$ cat config.mk
export PLATFORM = ihp-sg13g2
export DESIGN_NAME = pingpong_ram_ctrl
export DESIGN_NICKNAME = d
export VERILOG_FILES = /design/src/rtl/pingpong_ram_ctrl.sv
export SDC_FILE = /design/constraint.sdc
export NUM_CORES = 1
export LEC_CHECK = 0
export BUFFER_PORTS_ARGS = -buffer_cell sg13g2_buf_4
export CELL_PAD_IN_SITES_DETAIL_PLACEMENT = 1
export CELL_PAD_IN_SITES_GLOBAL_PLACEMENT = 1
export CORE_UTILIZATION = 32
export DETAILED_ROUTE_END_ITERATION = 6
export HOLD_SLACK_MARGIN = 0.05
export PLACE_DENSITY = 0.87
export SLEW_MARGIN = 5
export SYNTH_ARGS = -nofsm -noshare
export SYNTH_HDL_FRONTEND = slang
export SYNTH_SLANG_ARGS = --single-unit
$ cat constraint.sdc
create_clock -name clk -period 1.25 [get_ports clk]
set_input_delay 0 -clock clk [delete_from_list [all_inputs] [get_ports clk]]
set_output_delay 0 -clock clk [all_outputs]
set_load 0.05 [all_outputs]
$ cat src/rtl/pingpong_ram_ctrl.sv
// Ping-pong sequencer for a true-dual-port block RAM split into two banks.
// Port A fills one bank with the incoming sample stream while port B drains
// the other bank; banks swap when a bank completes, so the consumer sees
// whole frames back to back.
module pingpong_ram_ctrl #(
    parameter int ADDR_W = 10,
    parameter int DATA_W = 14,
    parameter int RD_LAT = 1
) (
    input  logic              clk,
    input  logic              rst,
    input  logic              in_valid,
    input  logic [DATA_W-1:0] in_data,
    output logic              in_ready,
    output logic              ena,
    output logic              wea,
    output logic [ADDR_W-1:0] addra,
    output logic [DATA_W-1:0] dina,
    output logic              enb,
    output logic              web,
    output logic [ADDR_W-1:0] addrb,
    input  logic [DATA_W-1:0] doutb,
    output logic              out_valid,
    output logic [DATA_W-1:0] out_data,
    output logic              out_last,
    output logic [1:0]        bank_full
);

    // Pointer width is one bit narrower than the RAM address: the MSB selects the bank.
    localparam int PTR_W = ADDR_W - 1;
    localparam logic [PTR_W-1:0] PTR_LAST = {PTR_W{1'b1}};
    localparam logic [PTR_W-1:0] PTR_ONE  = {{(PTR_W-1){1'b0}}, 1'b1};

    // Read sequencer states.
    localparam logic [0:0] R_IDLE = 1'b0;
    localparam logic [0:0] R_READ = 1'b1;

    // Write-side state.
    logic              wr_bank_q, wr_bank_d;
    logic [PTR_W-1:0]  wr_ptr_q,  wr_ptr_d;
    logic              wr_hs;
    logic              wr_done;

    // Read-side state.
    logic [0:0]        state_q,   state_d;
    logic              rd_bank_q, rd_bank_d;
    logic [PTR_W-1:0]  rd_ptr_q,  rd_ptr_d;
    logic              rd_done;
    logic              rd_is_last;

    // Shared bank occupancy.
    logic [1:0]        bank_full_q, bank_full_d;

    // Output alignment pipelines matching the RAM read latency.
    logic [RD_LAT-1:0] vld_q,  vld_d;
    logic [RD_LAT-1:0] last_q, last_d;

    // The writer may only fill its bank while that bank has been drained.
    assign in_ready = ~bank_full_q[wr_bank_q];

    // Write port: present the sample straight to port A on a handshake and advance the pointer.
    always_comb begin
        wr_hs     = in_valid & in_ready;
        wr_done   = wr_hs & (wr_ptr_q == PTR_LAST);
        wr_bank_d = wr_bank_q;
        wr_ptr_d  = wr_ptr_q;
        if (wr_hs) begin
            wr_ptr_d = wr_ptr_q + PTR_ONE;
            if (wr_done) begin
                wr_bank_d = ~wr_bank_q;
            end
        end
        ena   = wr_hs;
        wea   = wr_hs;
        addra = {wr_bank_q, wr_ptr_q};
        dina  = in_data;
    end

    // Read sequencer: wait for a full bank, then stream all of it, chaining straight into the other bank if it is ready.
    always_comb begin
        state_d    = state_q;
        rd_bank_d  = rd_bank_q;
        rd_ptr_d   = rd_ptr_q;
        rd_done    = 1'b0;
        enb        = 1'b0;
        rd_is_last = (rd_ptr_q == PTR_LAST);
        case (state_q)
            R_IDLE: begin
                if (bank_full_q[rd_bank_q]) begin
                    state_d  = R_READ;
                    rd_ptr_d = '0;
                end
            end
            R_READ: begin
                enb      = 1'b1;
                rd_ptr_d = rd_ptr_q + PTR_ONE;
                if (rd_is_last) begin
                    rd_done   = 1'b1;
                    rd_bank_d = ~rd_bank_q;
                    if (!bank_full_q[~rd_bank_q]) begin
                        state_d = R_IDLE;
                    end
                end
            end
            default: begin
                state_d = R_IDLE;
            end
        endcase
        addrb = {rd_bank_q, rd_ptr_q};
        web   = 1'b0;
    end

    // Bank flags: the writer sets its bank when complete, the reader clears its bank after the final word; they never target the same bank.
    always_comb begin
        bank_full_d = bank_full_q;
        if (wr_done) begin
            bank_full_d[wr_bank_q] = 1'b1;
        end
        if (rd_done) begin
            bank_full_d[rd_bank_q] = 1'b0;
        end
    end

    // Delay the read strobe and frame-end marker so they line up with doutb.
    always_comb begin
        vld_d     = '0;
        last_d    = '0;
        vld_d[0]  = enb;
        last_d[0] = enb & rd_is_last;
        for (int i = 1; i < RD_LAT; i++) begin
            vld_d[i]  = vld_q[i-1];
            last_d[i] = last_q[i-1];
        end
    end

    // State registers; reset discards any partially written bank and any in-flight reads.
    always_ff @(posedge clk or posedge rst) begin
        if (rst) begin
            wr_bank_q   <= 1'b0;
            wr_ptr_q    <= '0;
            state_q     <= R_IDLE;
            rd_bank_q   <= 1'b0;
            rd_ptr_q    <= '0;
            bank_full_q <= 2'b00;
            vld_q       <= '0;
            last_q      <= '0;
        end else begin
            wr_bank_q   <= wr_bank_d;
            wr_ptr_q    <= wr_ptr_d;
            state_q     <= state_d;
            rd_bank_q   <= rd_bank_d;
            rd_ptr_q    <= rd_ptr_d;
            bank_full_q <= bank_full_d;
            vld_q       <= vld_d;
            last_q      <= last_d;
        end
    end

    assign out_valid = vld_q[RD_LAT-1];
    assign out_last  = last_q[RD_LAT-1];
    assign out_data  = doutb;
    assign bank_full = bank_full_q;

endmodule

$ cat ihp-sg13g2_excerpts/config.mk
# Excerpt of ihp-sg13g2/config.mk
# The design's config.mk overrides what is set with ?=.
export DONT_USE_CELLS += \
sg13g2_lgcp_1 \
sg13g2_sighold \
sg13g2_slgcp_1 \
sg13g2_dfrbp_2
export CORE_MARGIN ?= 17.5
export PLACE_DENSITY ?= 0.65
export MIN_ROUTING_LAYER    ?= Metal2
export MAX_ROUTING_LAYER    ?= Metal5
$ cat ihp-sg13g2_excerpts/tech.lef
# Excerpt of ihp-sg13g2/lef/sg13g2_tech.lef
LAYER Metal2
  TYPE ROUTING ;
  DIRECTION VERTICAL ;
  PITCH 0.48 ;
  WIDTH 0.20 ;
END Metal2
LAYER Metal3
  TYPE ROUTING ;
  DIRECTION HORIZONTAL ;
  PITCH 0.42 ;
  WIDTH 0.20 ;
END Metal3
LAYER Metal4
  TYPE ROUTING ;
  DIRECTION VERTICAL ;
  PITCH 0.48 ;
  WIDTH 0.20 ;
END Metal4
LAYER Metal5
  TYPE ROUTING ;
  DIRECTION HORIZONTAL ;
  PITCH 0.42 ;
  WIDTH 0.20 ;
END Metal5
# Excerpt of ihp-sg13g2/lef/sg13g2_stdcell.lef
SITE CoreSite
  CLASS CORE ;
  SIZE 0.48 BY 3.78 ;
END CoreSite
$ cat ihp-sg13g2_excerpts/setRC.tcl
# Excerpt of ihp-sg13g2/setRC.tcl
# Resistance in kohm and capacitance in pF, per um of wire. Final timing uses extracted values instead.
set_layer_rc -layer Metal2 -resistance 2.53519E-03 -capacitance 1.69121E-04
set_layer_rc -layer Metal3 -resistance 1.54329E-03 -capacitance 1.82832E-04
set_layer_rc -layer Metal4 -resistance 6.31424E-04 -capacitance 1.66454E-04
set_layer_rc -layer Metal5 -resistance 6.84051E-04 -capacitance 8.57431E-05
set_wire_rc -signal -resistance 2.07259E-03 -capacitance 1.73072E-04
set_wire_rc -clock -resistance 2.48603E-03 -capacitance 1.44812E-04
$ cat ihp-sg13g2_excerpts/cells.lib
/* Excerpt of the cell library that the flow read, with its values unchanged. Cells: for some kinds
   of gate, the type with the most instances after synthesis of the first run. Some cells of the
   worst setup path after layout of the first run are included. Some of that path's arcs have their
   delay table, in full. Of an arc's conditions, only those that set its delay on the path are kept.
   The other tables are samples, cut to their first index points. Other cells, attributes and tables
   are omitted. */
/* ihp-sg13g2/lib/sg13g2_stdcell_typ_1p20V_25C.lib */
library (sg13g2_stdcell_typ_1p20V_25C) {
  delay_model : table_lookup;
  capacitive_load_unit (1,pf);
  leakage_power_unit : "1pW";
  time_unit : "1ns";
  voltage_unit : "1V";
  nom_temperature : 25;
  nom_voltage : 1.2;
  operating_conditions (sg13g2_stdcell_typ_1p20V_25C) {
    process : 1;
    temperature : 25;
    voltage : 1.2;
  }
  lu_table_template (TIMING_DELAY_7x7ds1) {
    variable_1 : input_net_transition;
    variable_2 : total_output_net_capacitance;
  }
  power_lut_template (passive_POWER_7x1ds1) {
    variable_1 : input_transition_time;
  }
  cell (sg13g2_a221oi_1) {
    area : 14.5152;
    pin (Y) {
      direction : "output";
      function : "!((A1*A2)+(B1*B2)+C1)";
      timing () {
        related_pin : "B1";
        timing_sense : negative_unate;
        timing_type : combinational;
        when : "(A1 * !A2 * B2 * !C1)";
        cell_rise (TIMING_DELAY_7x7ds1) {
          index_1 ("0.0186, 0.0966, 0.174, 0.3294, 0.6408, 1.263, 2.5074");
          index_2 ("0.001, 0.0234, 0.039, 0.0648, 0.108, 0.18, 0.3");
          values ( \
            "0.0954356, 0.296232, 0.433787, 0.660945, 1.04095, 1.67418, 2.72955", \
            "0.122105, 0.32595, 0.464102, 0.691878, 1.0722, 1.70558, 2.76193", \
            "0.141586, 0.351917, 0.490416, 0.718543, 1.0994, 1.73289, 2.78956", \
            "0.169938, 0.40228, 0.54362, 0.772564, 1.15366, 1.78748, 2.84372", \
            "0.207464, 0.48954, 0.64349, 0.881386, 1.26593, 1.90095, 2.95675", \
            "0.254606, 0.618826, 0.801697, 1.06937, 1.4767, 2.12261, 3.17955", \
            "0.323366, 0.80188, 1.03714, 1.36095, 1.83484, 2.5348, 3.6255" \
          );
        }
      }
    }
    pin (A1) {
      direction : "input";
      capacitance : 0.00296655;
    }
    pin (A2) {
      direction : "input";
      capacitance : 0.00300247;
    }
    pin (B1) {
      direction : "input";
      capacitance : 0.00292453;
    }
    pin (B2) {
      direction : "input";
      capacitance : 0.00302059;
    }
    pin (C1) {
      direction : "input";
      capacitance : 0.0028559;
    }
  }
  cell (sg13g2_buf_1) {
    area : 7.2576;
    cell_leakage_power : 110.317;
    pin (X) {
      direction : "output";
      function : "A";
    }
    pin (A) {
      direction : "input";
      capacitance : 0.00226339;
    }
  }
  cell (sg13g2_dfrbpq_1) {
    area : 48.9888;
    cell_leakage_power : 510.516;
    pin (Q) {
      direction : "output";
      function : "IQ";
    }
    pin (CLK) {
      direction : "input";
      capacitance : 0.00276968;
      internal_power () {
        rise_power (passive_POWER_7x1ds1) {
          index_1 ("0.0186, 0.0966, 0.174");
          values ( \
            "0.0110468, 0.0106605, 0.0106869" \
          );
        }
      }
    }
    pin (D) {
      direction : "input";
      capacitance : 0.00141962;
    }
    pin (RESET_B) {
      direction : "input";
      capacitance : 0.00508666;
    }
    ff (IQ,IQN) {
      clear : "RESET_B'";
      clocked_on : "CLK";
      next_state : "D";
    }
  }
  cell (sg13g2_mux2_2) {
    area : 19.9584;
    pin (X) {
      direction : "output";
      function : "(!S*A0)+(S*A1)";
      timing () {
        related_pin : "S";
        timing_sense : negative_unate;
        timing_type : combinational;
        when : "(A0 * !A1)";
        cell_fall (TIMING_DELAY_7x7ds1) {
          index_1 ("0.0186, 0.0966, 0.174, 0.3294, 0.6408, 1.263, 2.5074");
          index_2 ("0.001, 0.0468, 0.078, 0.1296, 0.216, 0.36, 0.6");
          values ( \
            "0.15996, 0.238554, 0.27659, 0.335951, 0.43254, 0.592519, 0.858846", \
            "0.193317, 0.272163, 0.310003, 0.369416, 0.466192, 0.626262, 0.892759", \
            "0.214624, 0.293276, 0.331283, 0.390525, 0.48729, 0.647503, 0.913652", \
            "0.245266, 0.323874, 0.36169, 0.42102, 0.517797, 0.677954, 0.944068", \
            "0.28999, 0.36845, 0.406695, 0.465923, 0.56268, 0.722743, 0.98889", \
            "0.352524, 0.431608, 0.469421, 0.528779, 0.62552, 0.785975, 1.05203", \
            "0.437078, 0.517357, 0.555379, 0.61486, 0.71183, 0.872073, 1.13843" \
          );
        }
      }
    }
    pin (A0) {
      direction : "input";
      capacitance : 0.00277208;
    }
    pin (A1) {
      direction : "input";
      capacitance : 0.00287527;
    }
    pin (S) {
      direction : "input";
      capacitance : 0.00504218;
    }
  }
  cell (sg13g2_o21ai_1) {
    area : 9.072;
    cell_leakage_power : 126.64;
    pin (Y) {
      direction : "output";
      function : "!((A1+A2)*B1)";
    }
    pin (A1) {
      direction : "input";
      capacitance : 0.00337155;
    }
    pin (A2) {
      direction : "input";
      capacitance : 0.0033406;
    }
    pin (B1) {
      direction : "input";
      capacitance : 0.00320963;
    }
  }
}
## The excerpt's cells in the synthesized netlist of the first run

Cells by type:

| library cell | count | area (um^2) |
|---|---|---|
| buf_1 | 33 | 239.5 |
| dfrbpq_1 | 25 | 1,224.7 |
| o21ai_1 | 11 | 99.8 |
| mux2_2 | 1 | 20.0 |
| a221oi_1 | 1 | 14.5 |
| types not in the excerpt (20) | 70 | 700.2 |
| total | 141 | 2,298.7 |

## Cell delays on the worst setup path of the routed design of the first run

With extracted wires. A load is pins plus wire; the timer also models wire resistance, so a delay can differ from the table's value at that load.

- Kind: flip-flop to flip-flop
- Clock arrival at the launching flip-flop: 0.1968 ns

Arcs:

| library cell | arc | transitions | wire delay to the input (ns) | input slew (ns) | fanout | load capacitance (pF) | arc delay (ns) | output arrival (ns) |
|---|---|---|---|---|---|---|---|---|
| dfrbpq_1 | CLK->Q | rise->rise | 0.0000 | 0.0467 | 5 | 0.0251 | 0.2398 | 0.4366 |
| mux2_2 | S->X | rise->fall | 0.0004 | 0.1077 | 4 | 0.0198 | 0.2286 | 0.6655 |
| nor4_2 | B->Y | fall->rise | 0.0002 | 0.0606 | 4 | 0.0194 | 0.2307 | 0.8964 |
| nand3_1 | C->Y | rise->fall | 0.0002 | 0.2236 | 2 | 0.0098 | 0.1690 | 1.0656 |
| a221oi_1 | B1->Y | fall->rise | 0.0001 | 0.1156 | 1 | 0.0024 | 0.1397 | 1.2053 |

- Arrival: 1.2053 ns
- Required time: 1.3121 ns
- Path slack: 0.1068 ns

==> results of run 1 <==
-- metrics by stage --
step / hold slack, ps / util, % / cell area, um2
after floorplan: 129 / - / 2300
after global placement: 0.199 / 36.3 / 2550
after detailed placement: 0.199 / 36.3 / 2550
after CTS: 157 / 44.3 / 3110
after global routing: 175 / 44.3 / 3110
final: 149 / 44.3 / 3110
-- final cells by class --
class / count / share of cell area [%]
tie: 1 / 0.233
clock buffer: 5 / 2.33
multi-input combinational: 71 / 24.7
sequential: 25 / 39.4
inverter: 10 / 1.75
timing repair buffer: 67 / 31.1
clock inverter: 3 / 0.525
-- cells in the final DEF (no fill, tap or decap) --
cell type	synthesis	routed
inv_1	10	13
nor2_2	1	2
dlygate4sd3_1	0	29
nor3_1	1	1
nand2_1	7	7
dfrbpq_1	25	25
xnor2_1	10	10
nor4_2	1	1
and2_1	1	1
a21oi_1	5	5
mux2_2	1	1
nand4_1	4	4
nor2_1	6	5
buf_4	0	35
a21o_1	1	1
a22oi_1	4	4
nand3_1	8	8
nor2b_1	1	1
buf_1	33	8
and4_1	2	2
nand2b_1	2	2
o21ai_1	11	11
mux2_1	2	2
a221oi_1	1	1
tielo	1	1
xor2_1	2	2
-- state kept, by name, indices dropped and copies added, names as in the netlist --
signal     cells
bank_full      2
out_last       1
out_valid      1
rd_bank_q      1
rd_ptr_q       9
state_q        1
wr_bank_q      1
wr_ptr_q       9
-- what timing repair did --
action,4_1_cts,5_1_grt
endpoints found under the setup margin,0,1
setup buffers,0,0
hold buffers,29,0
endpoints found under the hold margin,29,0
-- layer usage --
layer   global-route usage [%]  wire [um]
Metal5                       0          0
Metal4                       0         28
Metal3                    8.34       2400
Metal2                    12.9       2820
-- where the power goes --
group          internal, uW  switching (uW)
registers              1050            1.40
logic                  56.1             104
clock network           155             181
total                  1260             286
-- critical path, cell delays in order (launching register included) --
cell,delay (ps)
dfrbpq_1,240
mux2_2,230
nor4_2,230
nand3_1,170
a221oi_1,140
-- path summary, 6_finish.rpt --
kind | slack [ps] | from | end
min in group clk | 300 | wr_ptr_q[6] | wr_ptr_q[6]
setup / recovery | 110 | wr_bank_q | bank_full[0]
setup reg to reg | 110 | wr_bank_q | bank_full[0]
hold / removal | 150 | rst | rd_ptr_q[1]
hold reg to reg | 300 | wr_ptr_q[6] | wr_ptr_q[6]
max in group asynchronous | 810 | rst | rd_ptr_q[8]
-- kinds of logic after synthesis --
| logic type | Yosys count | share of synthesized area [%] |
|---|---|---|
| AOI/OAI and AO/OA | 22 | 9.39 |
| xor gates and xnor gates | 12 | 7.58 |
| buffers and inverters | 44 | 13.2 |
| DFF | 25 | 53.3 |
| muxes | 3 | 2.45 |
| other | 1 | 0.316 |
| and+or+nand+nor | 34 | 13.8 |
==> impl_metrics.tcl, run 1 <==
set metrics [dict create \
    syn-cell-area_mm2 0.00230 \
    yosys-top-cells-area "dfrbpq_1 53%, buf_1 10%, xnor2_1 6.3%, o21ai_1 4.3%, nand3_1 3.2%" \
    skew_ps 1.86 \
    cp-end-kind "flip-flop" \
    vias_per_cell 5.52 \
    place_ws_ps 95.9 \
    p_per_area_mw_per_mm2 496 \
    reg2regPathDepth 4 \
    drtPass1Iterations 4 \
    routed_wl_um 5250 \
    io_pins 88 \
    ant_nets 0 \
    path_class "reg2reg" \
    worst_pin_slew_ps 235 \
    placedCellCount 145 \
    vias 1005 \
    register_area_mm2 0.00122 \
    p_total_uw 1540 \
    final_cells 182 \
    ys_ff_latch 25 \
    multi_input_area_um2 767 \
    cts-root-buf "buf_4" \
    final_layout_size_suffix_gt1_share_pct 21.4 \
    worst_slack_ps 107 \
    grt_overflow 0 \
    antenna_found_initial 0 \
    clock_latency_ps 200 \
    fin_crit_sh_pct 91.5 \
    cts_max_level 2 \
    taps 0 \
    hp-class "in2async" \
    fp.dieH_um 120 \
    wl_per_cell_um 28.8 \
    irDropWorstVdd_uv 2810 \
    netlist_top_cells_count "33 x buf_1, 25 x dfrbpq_1, 11 x o21ai_1" \
    n_antenna_cell 0 \
    crit_fanout 5 \
    drv_fanout 0 \
    yosys.area.top_type_share_pct 53.3 \
    cp.arrival_ps 1210 \
    rsz0062_at_grt "no" \
    slew_viol_final 0 \
    grt_max_degree 9 \
    cts_max_path_buffers 2 \
    setup_violations 0 \
    fp-row-count 22 \
    clkTransAtPathRegs_ps 50 \
    io_buffers 30 \
    max_cap_violations 0 \
    netlist_instances 141 \
    synthMostInstantiatedCell "buf_1" \
    fillerInstances 466 \
    synth.distinct_cells 25 \
    synth_area_leader_cell "dfrbpq_1" \
    groute.usage.overall_pct 5.18 \
    setup-tns-final_ps 0 \
    yosysWarningCount 1 \
    startpoint_type "flip-flop" \
    drc 0 \
    syn2layout_area_growth_pct 35.3 \
    ys_seq_area_share_pct 53.3 \
    dp_hpwl_um 3220 \
    drt_iter0_drc 60 \
    cts_buffers 5 \
    die-area_mm2 0.0143 \
    synth_top_flop_cell "dfrbpq_1" \
    nNetsFinal 212 \
    required_ps 1310 \
    grt_pass1_wl_um 8080 \
    p_leak_uw 0.255 \
    cts.repair.resized 0 \
    gp_congestion 0.511 \
    relSlewSlack_pct 90.6 \
    max_freq_mhz 875 \
    grt_pass1_vias 1130 \
    hold_violations 0 \
    syn_area_per_cell_um2 16.3 \
    outcome "completed" \
    post-route-min-period_ps 1140 \
    die_x_um 120 \
    core_area_mm2 0.00703 \
    start_util_pct 32.7 \
    cts_sinks 25 \
    syn-num-nets 172 \
    cts_tree "done" \
]
No activity file was read; power rests on OpenSTA's default activity.
==> run 2, diff against run 1 <==
--- a/config.mk
+++ b/config.mk
@@ -5,13 +5,14 @@
 export SDC_FILE = /design/constraint.sdc
 export NUM_CORES = 1
 export LEC_CHECK = 0
+export ABC_AREA = 1
 export BUFFER_PORTS_ARGS = -buffer_cell sg13g2_buf_4
 export CELL_PAD_IN_SITES_DETAIL_PLACEMENT = 1
 export CELL_PAD_IN_SITES_GLOBAL_PLACEMENT = 1
 export CORE_UTILIZATION = 32
 export DETAILED_ROUTE_END_ITERATION = 6
 export HOLD_SLACK_MARGIN = 0.05
-export PLACE_DENSITY = 0.87
+export PLACE_DENSITY = 0.88
 export SLEW_MARGIN = 5
 export SYNTH_ARGS = -nofsm -noshare
 export SYNTH_HDL_FRONTEND = slang
==> run 2 against run 1 <==
  * Die area shrank 0.17%
  * Synthesized cell count up 8.5%
  * Global-route usage increased by 0.15 points
  * Largest power group unchanged
==> impl_metrics.tcl, run 2 <==
set metrics [dict create \
    reg2regPathDepth 8 \
    syn-num-nets 184 \
    startpoint "wr_ptr_q[1]" \
    yosys-top-cells-area "dfrbpq_1 53%, buf_1 10%, nand2_1 5.1%, inv_1 5.0%, xnor2_1 4.4%" \
    cts-root-buf "buf_4" \
    multi_input_area_um2 708 \
    path_class "reg2reg" \
    post-route-min-period_ps 1130 \
    r2r_slack_ps 120 \
    drt_iter0_drc 40 \
    antenna_found_initial 0 \
    register_area_mm2 0.00123 \
    yosys.area.top_type_share_pct 53.4 \
    rsz0062_at_grt "no" \
    slowest_delay_ps 230 \
    irDropWorstVdd_uv 3420 \
    ys_seq_area_share_pct 53.4 \
    setup_violations 0 \
    syn-cell-area_mm2 0.00229 \
    combPwrFrac_pct 10.2 \
    relSlewSlack_pct 89.7 \
    final_layout_size_suffix_gt1_share_pct 23.5 \
    synth_top_flop_cell "dfrbpq_1" \
    clock_power_share_pct 21.4 \
    ant_nets 0 \
    core_area_mm2 0.00699 \
    routed_wl_um 5460 \
    grt_pass1_wl_um 8180 \
    hold_violations 0 \
    fin_area_mm2 0.00313 \
    grt_pass1_vias 1161 \
    grt_max_degree 9 \
    netlist_instances 153 \
    cts_sinks 25 \
    die-area_mm2 0.0143 \
    syn2layout_area_growth_pct 36.6 \
    placedCellCount 156 \
    skew_ps 2.50 \
    slowest_stage "dfrbpq_1" \
    synth.distinct_cells 19 \
    hp-class "in2async" \
    cts_max_path_buffers 2 \
    cts_max_level 2 \
    cp-end-kind "flip-flop" \
    taps 0 \
    crit_fanout 4 \
    required_ps 1320 \
    ys_ff_latch 25 \
    final_util_pct 44.9 \
    drv_fanout 0 \
    synth_area_leader_cell "dfrbpq_1" \
    final_cells 196 \
    cp.arrival_ps 1200 \
    crit_cells 8 \
    start_util_pct 32.8 \
    max_cap_violations 0 \
    worst_pin_slew_ps 258 \
    groute.usage.overall_pct 5.33 \
    fp-row-count 22 \
    nNetsFinal 226 \
    dp_hpwl_um 3180 \
    outcome "completed" \
    slew_viol_final 0 \
    p_leak_uw 0.249 \
    io_pins 88 \
    io_buffers 30 \
    drc 0 \
    hold_ws_ps 177 \
    startpoint_type "flip-flop" \
    syn_area_per_cell_um2 15.0 \
    gp_congestion 0.467 \
    setup-tns-final_ps 0 \
    grt_overflow 0 \
    yosysWarningCount 1 \
    cp-endpoint "bank_full[0]" \
    p_per_area_mw_per_mm2 486 \
    seqPwrFrac_pct 68.4 \
    cts_buffers 5 \
    layout_commonest_cell "buf_4" \
    wl_per_cell_um 27.9 \
    critPathBufInv 0 \
    regToRegStartpoint "wr_ptr_q[1]" \
    final_cell_mix "35 x buf_4, 29 x dlygate4sd3_1, 23 x inv_1, 23 x dfrbpq_1, 16 x nand2_1" \
    fin_crit_sh_pct 90.2 \
    cp_top_family "simple AND/OR/NAND/NOR gates" \
    clock_latency_ps 200 \
    crit_path_frequent_cell "nand2_1" \
    cts_tree "done" \
    n_antenna_cell 0 \
    die_x_um 120 \
    drtPass1Iterations 4 \
    switchingPower_uw 272 \
    vias_per_cell 5.22 \
    internal_power_uw 1250 \
    max_freq_mhz 887 \
    netlist_top_cells_count "33 x buf_1, 25 x dfrbpq_1, 21 x inv_1" \
    path_cells "nand2_1 > nor3_2 > nand4_1 > nor2_1 > nand2_1 > nor2b_2 > nand2_1 > a21oi_1" \
    vias 1024 \
    switching_share_pct 17.9 \
    r2r-end "bank_full[0]" \
    placedInstanceArea_mm2 0.00253 \
    fp.dieH_um 120 \
    clkTransAtPathRegs_ps 50 \
    fillerInstances 472 \
    synthMostInstantiatedCell "buf_1" \
]
==> run 2: layout make-up <==
type / instances / share of cell area (%)
repair buffers: 68 / 31.1
multi-input cells: 72 / 22.6
inverters: 22 / 4.05
tie cells: 1 / 0.232
clock inverters: 3 / 0.521
clock buffers: 5 / 2.32
flip-flops and latches: 25 / 39.2
==> run 2: stage by stage <==
step | total power, uW | worst slack, ps
6_report | 1520 | 123
5_1_grt | 1570 | 4.51
4_1_cts | 1530 | 90.7
3_5_place_dp | 1070 | 101
3_3_place_gp | 1070 | 151
2_1_floorplan | 1160 | 35.2
==> run 2: worst min-delay path by stage <==
stage / from / end / depth (start not counted)
after detailed placement: in_data[11] / dina[11] / 0
final: rst / rd_ptr_q[8] / 2
after floorplan: in_valid / wr_ptr_q[0] / 2
after global placement: in_data[11] / dina[11] / 0
after global routing: rst / rd_ptr_q[8] / 2
after CTS: rst / wr_ptr_q[6] / 2
==> run 2: power groups by stage <==
stage	clock network, uW	logic [uW]	registers [uW]
2_1_floorplan	0	105	1050
3_3_place_gp	0	18.8	1050
3_5_place_dp	0	18.8	1050
4_1_cts	333	156	1040
5_1_grt	372	161	1040
6_report	326	155	1040
==> run 2: cell families after synthesis <==
family	count (synthesis)	share of synthesized area, %
buffers and inverters	55	15.9
AND/OR/NAND/NOR	42	16.0
flip-flops	25	53.4
AO/OA/AOI/OAI	20	8.07
XOR/XNOR	10	6.33
other	1	0.316
==> run 2: metal layers <==
metal   wire (um)  global-route usage (%)  vias up
Metal1          -                       -      557
Metal2       3250                    14.8      457
Metal3       2180                    7.42       10
Metal4         35                       0        0
Metal5          0                       0        -
==> run 2: what timing repair did <==
| item | CTS | global route |
|---|---|---|
| hold buffers | 29 | 0 |
| endpoints found under the hold margin | 29 | 0 |
| setup endpoints to repair | 0 | 7 |
| gates resized for setup | 0 | 4 |
| setup buffers | 0 | 3 |
==> run 3, diff against run 2 <==
--- a/config.mk
+++ b/config.mk
@@ -12,7 +12,7 @@
 export CORE_UTILIZATION = 32
 export DETAILED_ROUTE_END_ITERATION = 6
 export HOLD_SLACK_MARGIN = 0.05
-export PLACE_DENSITY = 0.88
+export PLACE_DENSITY_LB_ADDON = 0.1
 export SLEW_MARGIN = 5
 export SYNTH_ARGS = -nofsm -noshare
 export SYNTH_HDL_FRONTEND = slang
==> run 3 against run 2 <==
  * First-iteration DRC count grew 10%
  * Global-route usage rose by 0.33 points
  * Routed wire length up 5.3%
  * Critical path depth shrank 1
  * Count of clock-buffer cells in the layout stayed put
  * Via count rose by 2.7%
  * Sequential share of layout area fell by 0.068 points
  * Clock power grew 4%
  * Final cell count fell by 0.51%
  * Non-clock buffer count decreased by 1
  * Critical path type unchanged
  * Largest cell class unchanged
  * Flip-flop and latch count unchanged
==> impl_metrics.tcl, run 3 (same netlist as run 2, synthesis figures left out) <==
set metrics [dict create \
    p_leak_uw 0.251 \
    core_area_mm2 0.00699 \
    antenna_found_initial 0 \
    wl_metal2_um 3250 \
    routed_wl_um 5750 \
    io_pins 88 \
    slew_viol_final 0 \
    grt_max_degree 9 \
    drv_fanout 0 \
    cts_max_path_buffers 2 \
    fin_crit_sh_pct 89.8 \
    cp.arrival_ps 1210 \
    cp-end-kind "flip-flop" \
    dp_hpwl_um 3460 \
    drt_iter0_drc 44 \
    p_total_uw 1540 \
    drc 0 \
    dr.max_layer_used "Metal4" \
    ant_nets 0 \
    worst_pin_slew_ps 251 \
    cts_buffers 5 \
    final_util_pct 44.9 \
    final_layout_size_suffix_gt1_share_pct 24.1 \
    clock_latency_ps 200 \
    cts_tree "done" \
    groute.usage.overall_pct 5.65 \
    path_class "reg2reg" \
    nNetsFinal 225 \
    p_per_area_mw_per_mm2 490 \
    rsz0062_at_grt "no" \
    vias_per_cell 5.39 \
    die_x_um 120 \
    hp-class "reg2reg" \
    clkTransAtPathRegs_ps 50 \
    grt_pass1_vias 1169 \
    io_buffers 30 \
    taps 0 \
    layout_commonest_cell "buf_4" \
    startpoint_type "flip-flop" \
    max_cap_violations 0 \
    skew_ps 4.66 \
    relSlewSlack_pct 90.0 \
    syn2layout_area_growth_pct 36.9 \
    cts_sinks 25 \
    fillerInstances 464 \
    setup_violations 0 \
    drtPass1Iterations 4 \
    grt_pass1_wl_um 8730 \
    crit_fanout 5 \
    max_freq_mhz 891 \
    irDropWorstVdd_uv 7480 \
    gp_congestion 0.492 \
    place_ws_ps 70.6 \
    required_ps 1330 \
    hold_ws_ps 298 \
    final_cell_mix "35 x buf_4, 30 x dlygate4sd3_1, 23 x inv_1, 23 x dfrbpq_1, 16 x nand2_1" \
    metal3WireLength_um 2460 \
    grt_overflow 0 \
    worst_slack_ps 127 \
    setup-tns-final_ps 0 \
    fp.dieH_um 120 \
    outcome "completed" \
    route.metal4.wl_um 45 \
    cts-root-buf "buf_4" \
    hold_violations 0 \
    fp-row-count 22 \
    cts_max_level 2 \
    post-route-min-period_ps 1120 \
    wl_per_cell_um 29.5 \
    vias 1052 \
    die-area_mm2 0.0143 \
    start_util_pct 32.8 \
    n_antenna_cell 0 \
]
[run 3: cell type report]
cell class                 count  area (um2)  share of cell area, %
timing repair buffer          67         976                   31.1
tie                            1        7.26                  0.231
multi-input combinational     72         711                   22.7
inverter                      22         127                   4.05
sequential                    25        1230                   39.1
clock buffer                   5        72.6                   2.31
clock inverter                 3        16.3                  0.520
[run 3: worst max-delay path, cell delays in order, from the launching register on]
cell      delay [ps]
dfrbpq_1         240
nand2_2          100
nor3_2           100
nand4_1          150
nor3_2           170
nand4_1          150
nand2_1           60
nor2b_1           40
[run 3: stage by stage]
step / cell area (um2) / std cells
2_1_floorplan: 2300 / 153
3_3_place_gp: 2540 / 157
3_5_place_dp: 2540 / 157
4_1_cts: 3120 / 195
5_1_grt: 3140 / 195
6_report: 3140 / 195
[run 3: worst paths after layout]
path                       slack [ps]  depth (start not counted)         from     endpoint
setup / recovery                  130                          7  rd_ptr_q[0]      state_q
hold / removal                    300                          1  wr_ptr_q[2]  wr_ptr_q[2]
setup reg to reg                  130                          7  rd_ptr_q[0]      state_q
hold reg to reg                   300                          1  wr_ptr_q[2]  wr_ptr_q[2]
max in group asynchronous         520                          4          rst  rd_ptr_q[6]
min in group asynchronous         420                          3          rst  wr_ptr_q[6]
[run 3: power breakdown]
part | internal, uW | switching (uW)
logic | 55.7 | 104
clock network | 155 | 184
registers | 1040 | 0
[run 3: metal layers]
metal   vias up  global-route usage, %
Metal4        0                      0
Metal1      554                      -
Metal5        -                      0
Metal3       13                   8.44
Metal2      485                   15.0
[run 3: repair_timing]
item,4_1_cts,5_1_grt
setup buffers,0,0
hold buffers,30,0
resized for setup,0,5
hold endpoints to repair,30,0
endpoints found under the setup margin,0,3
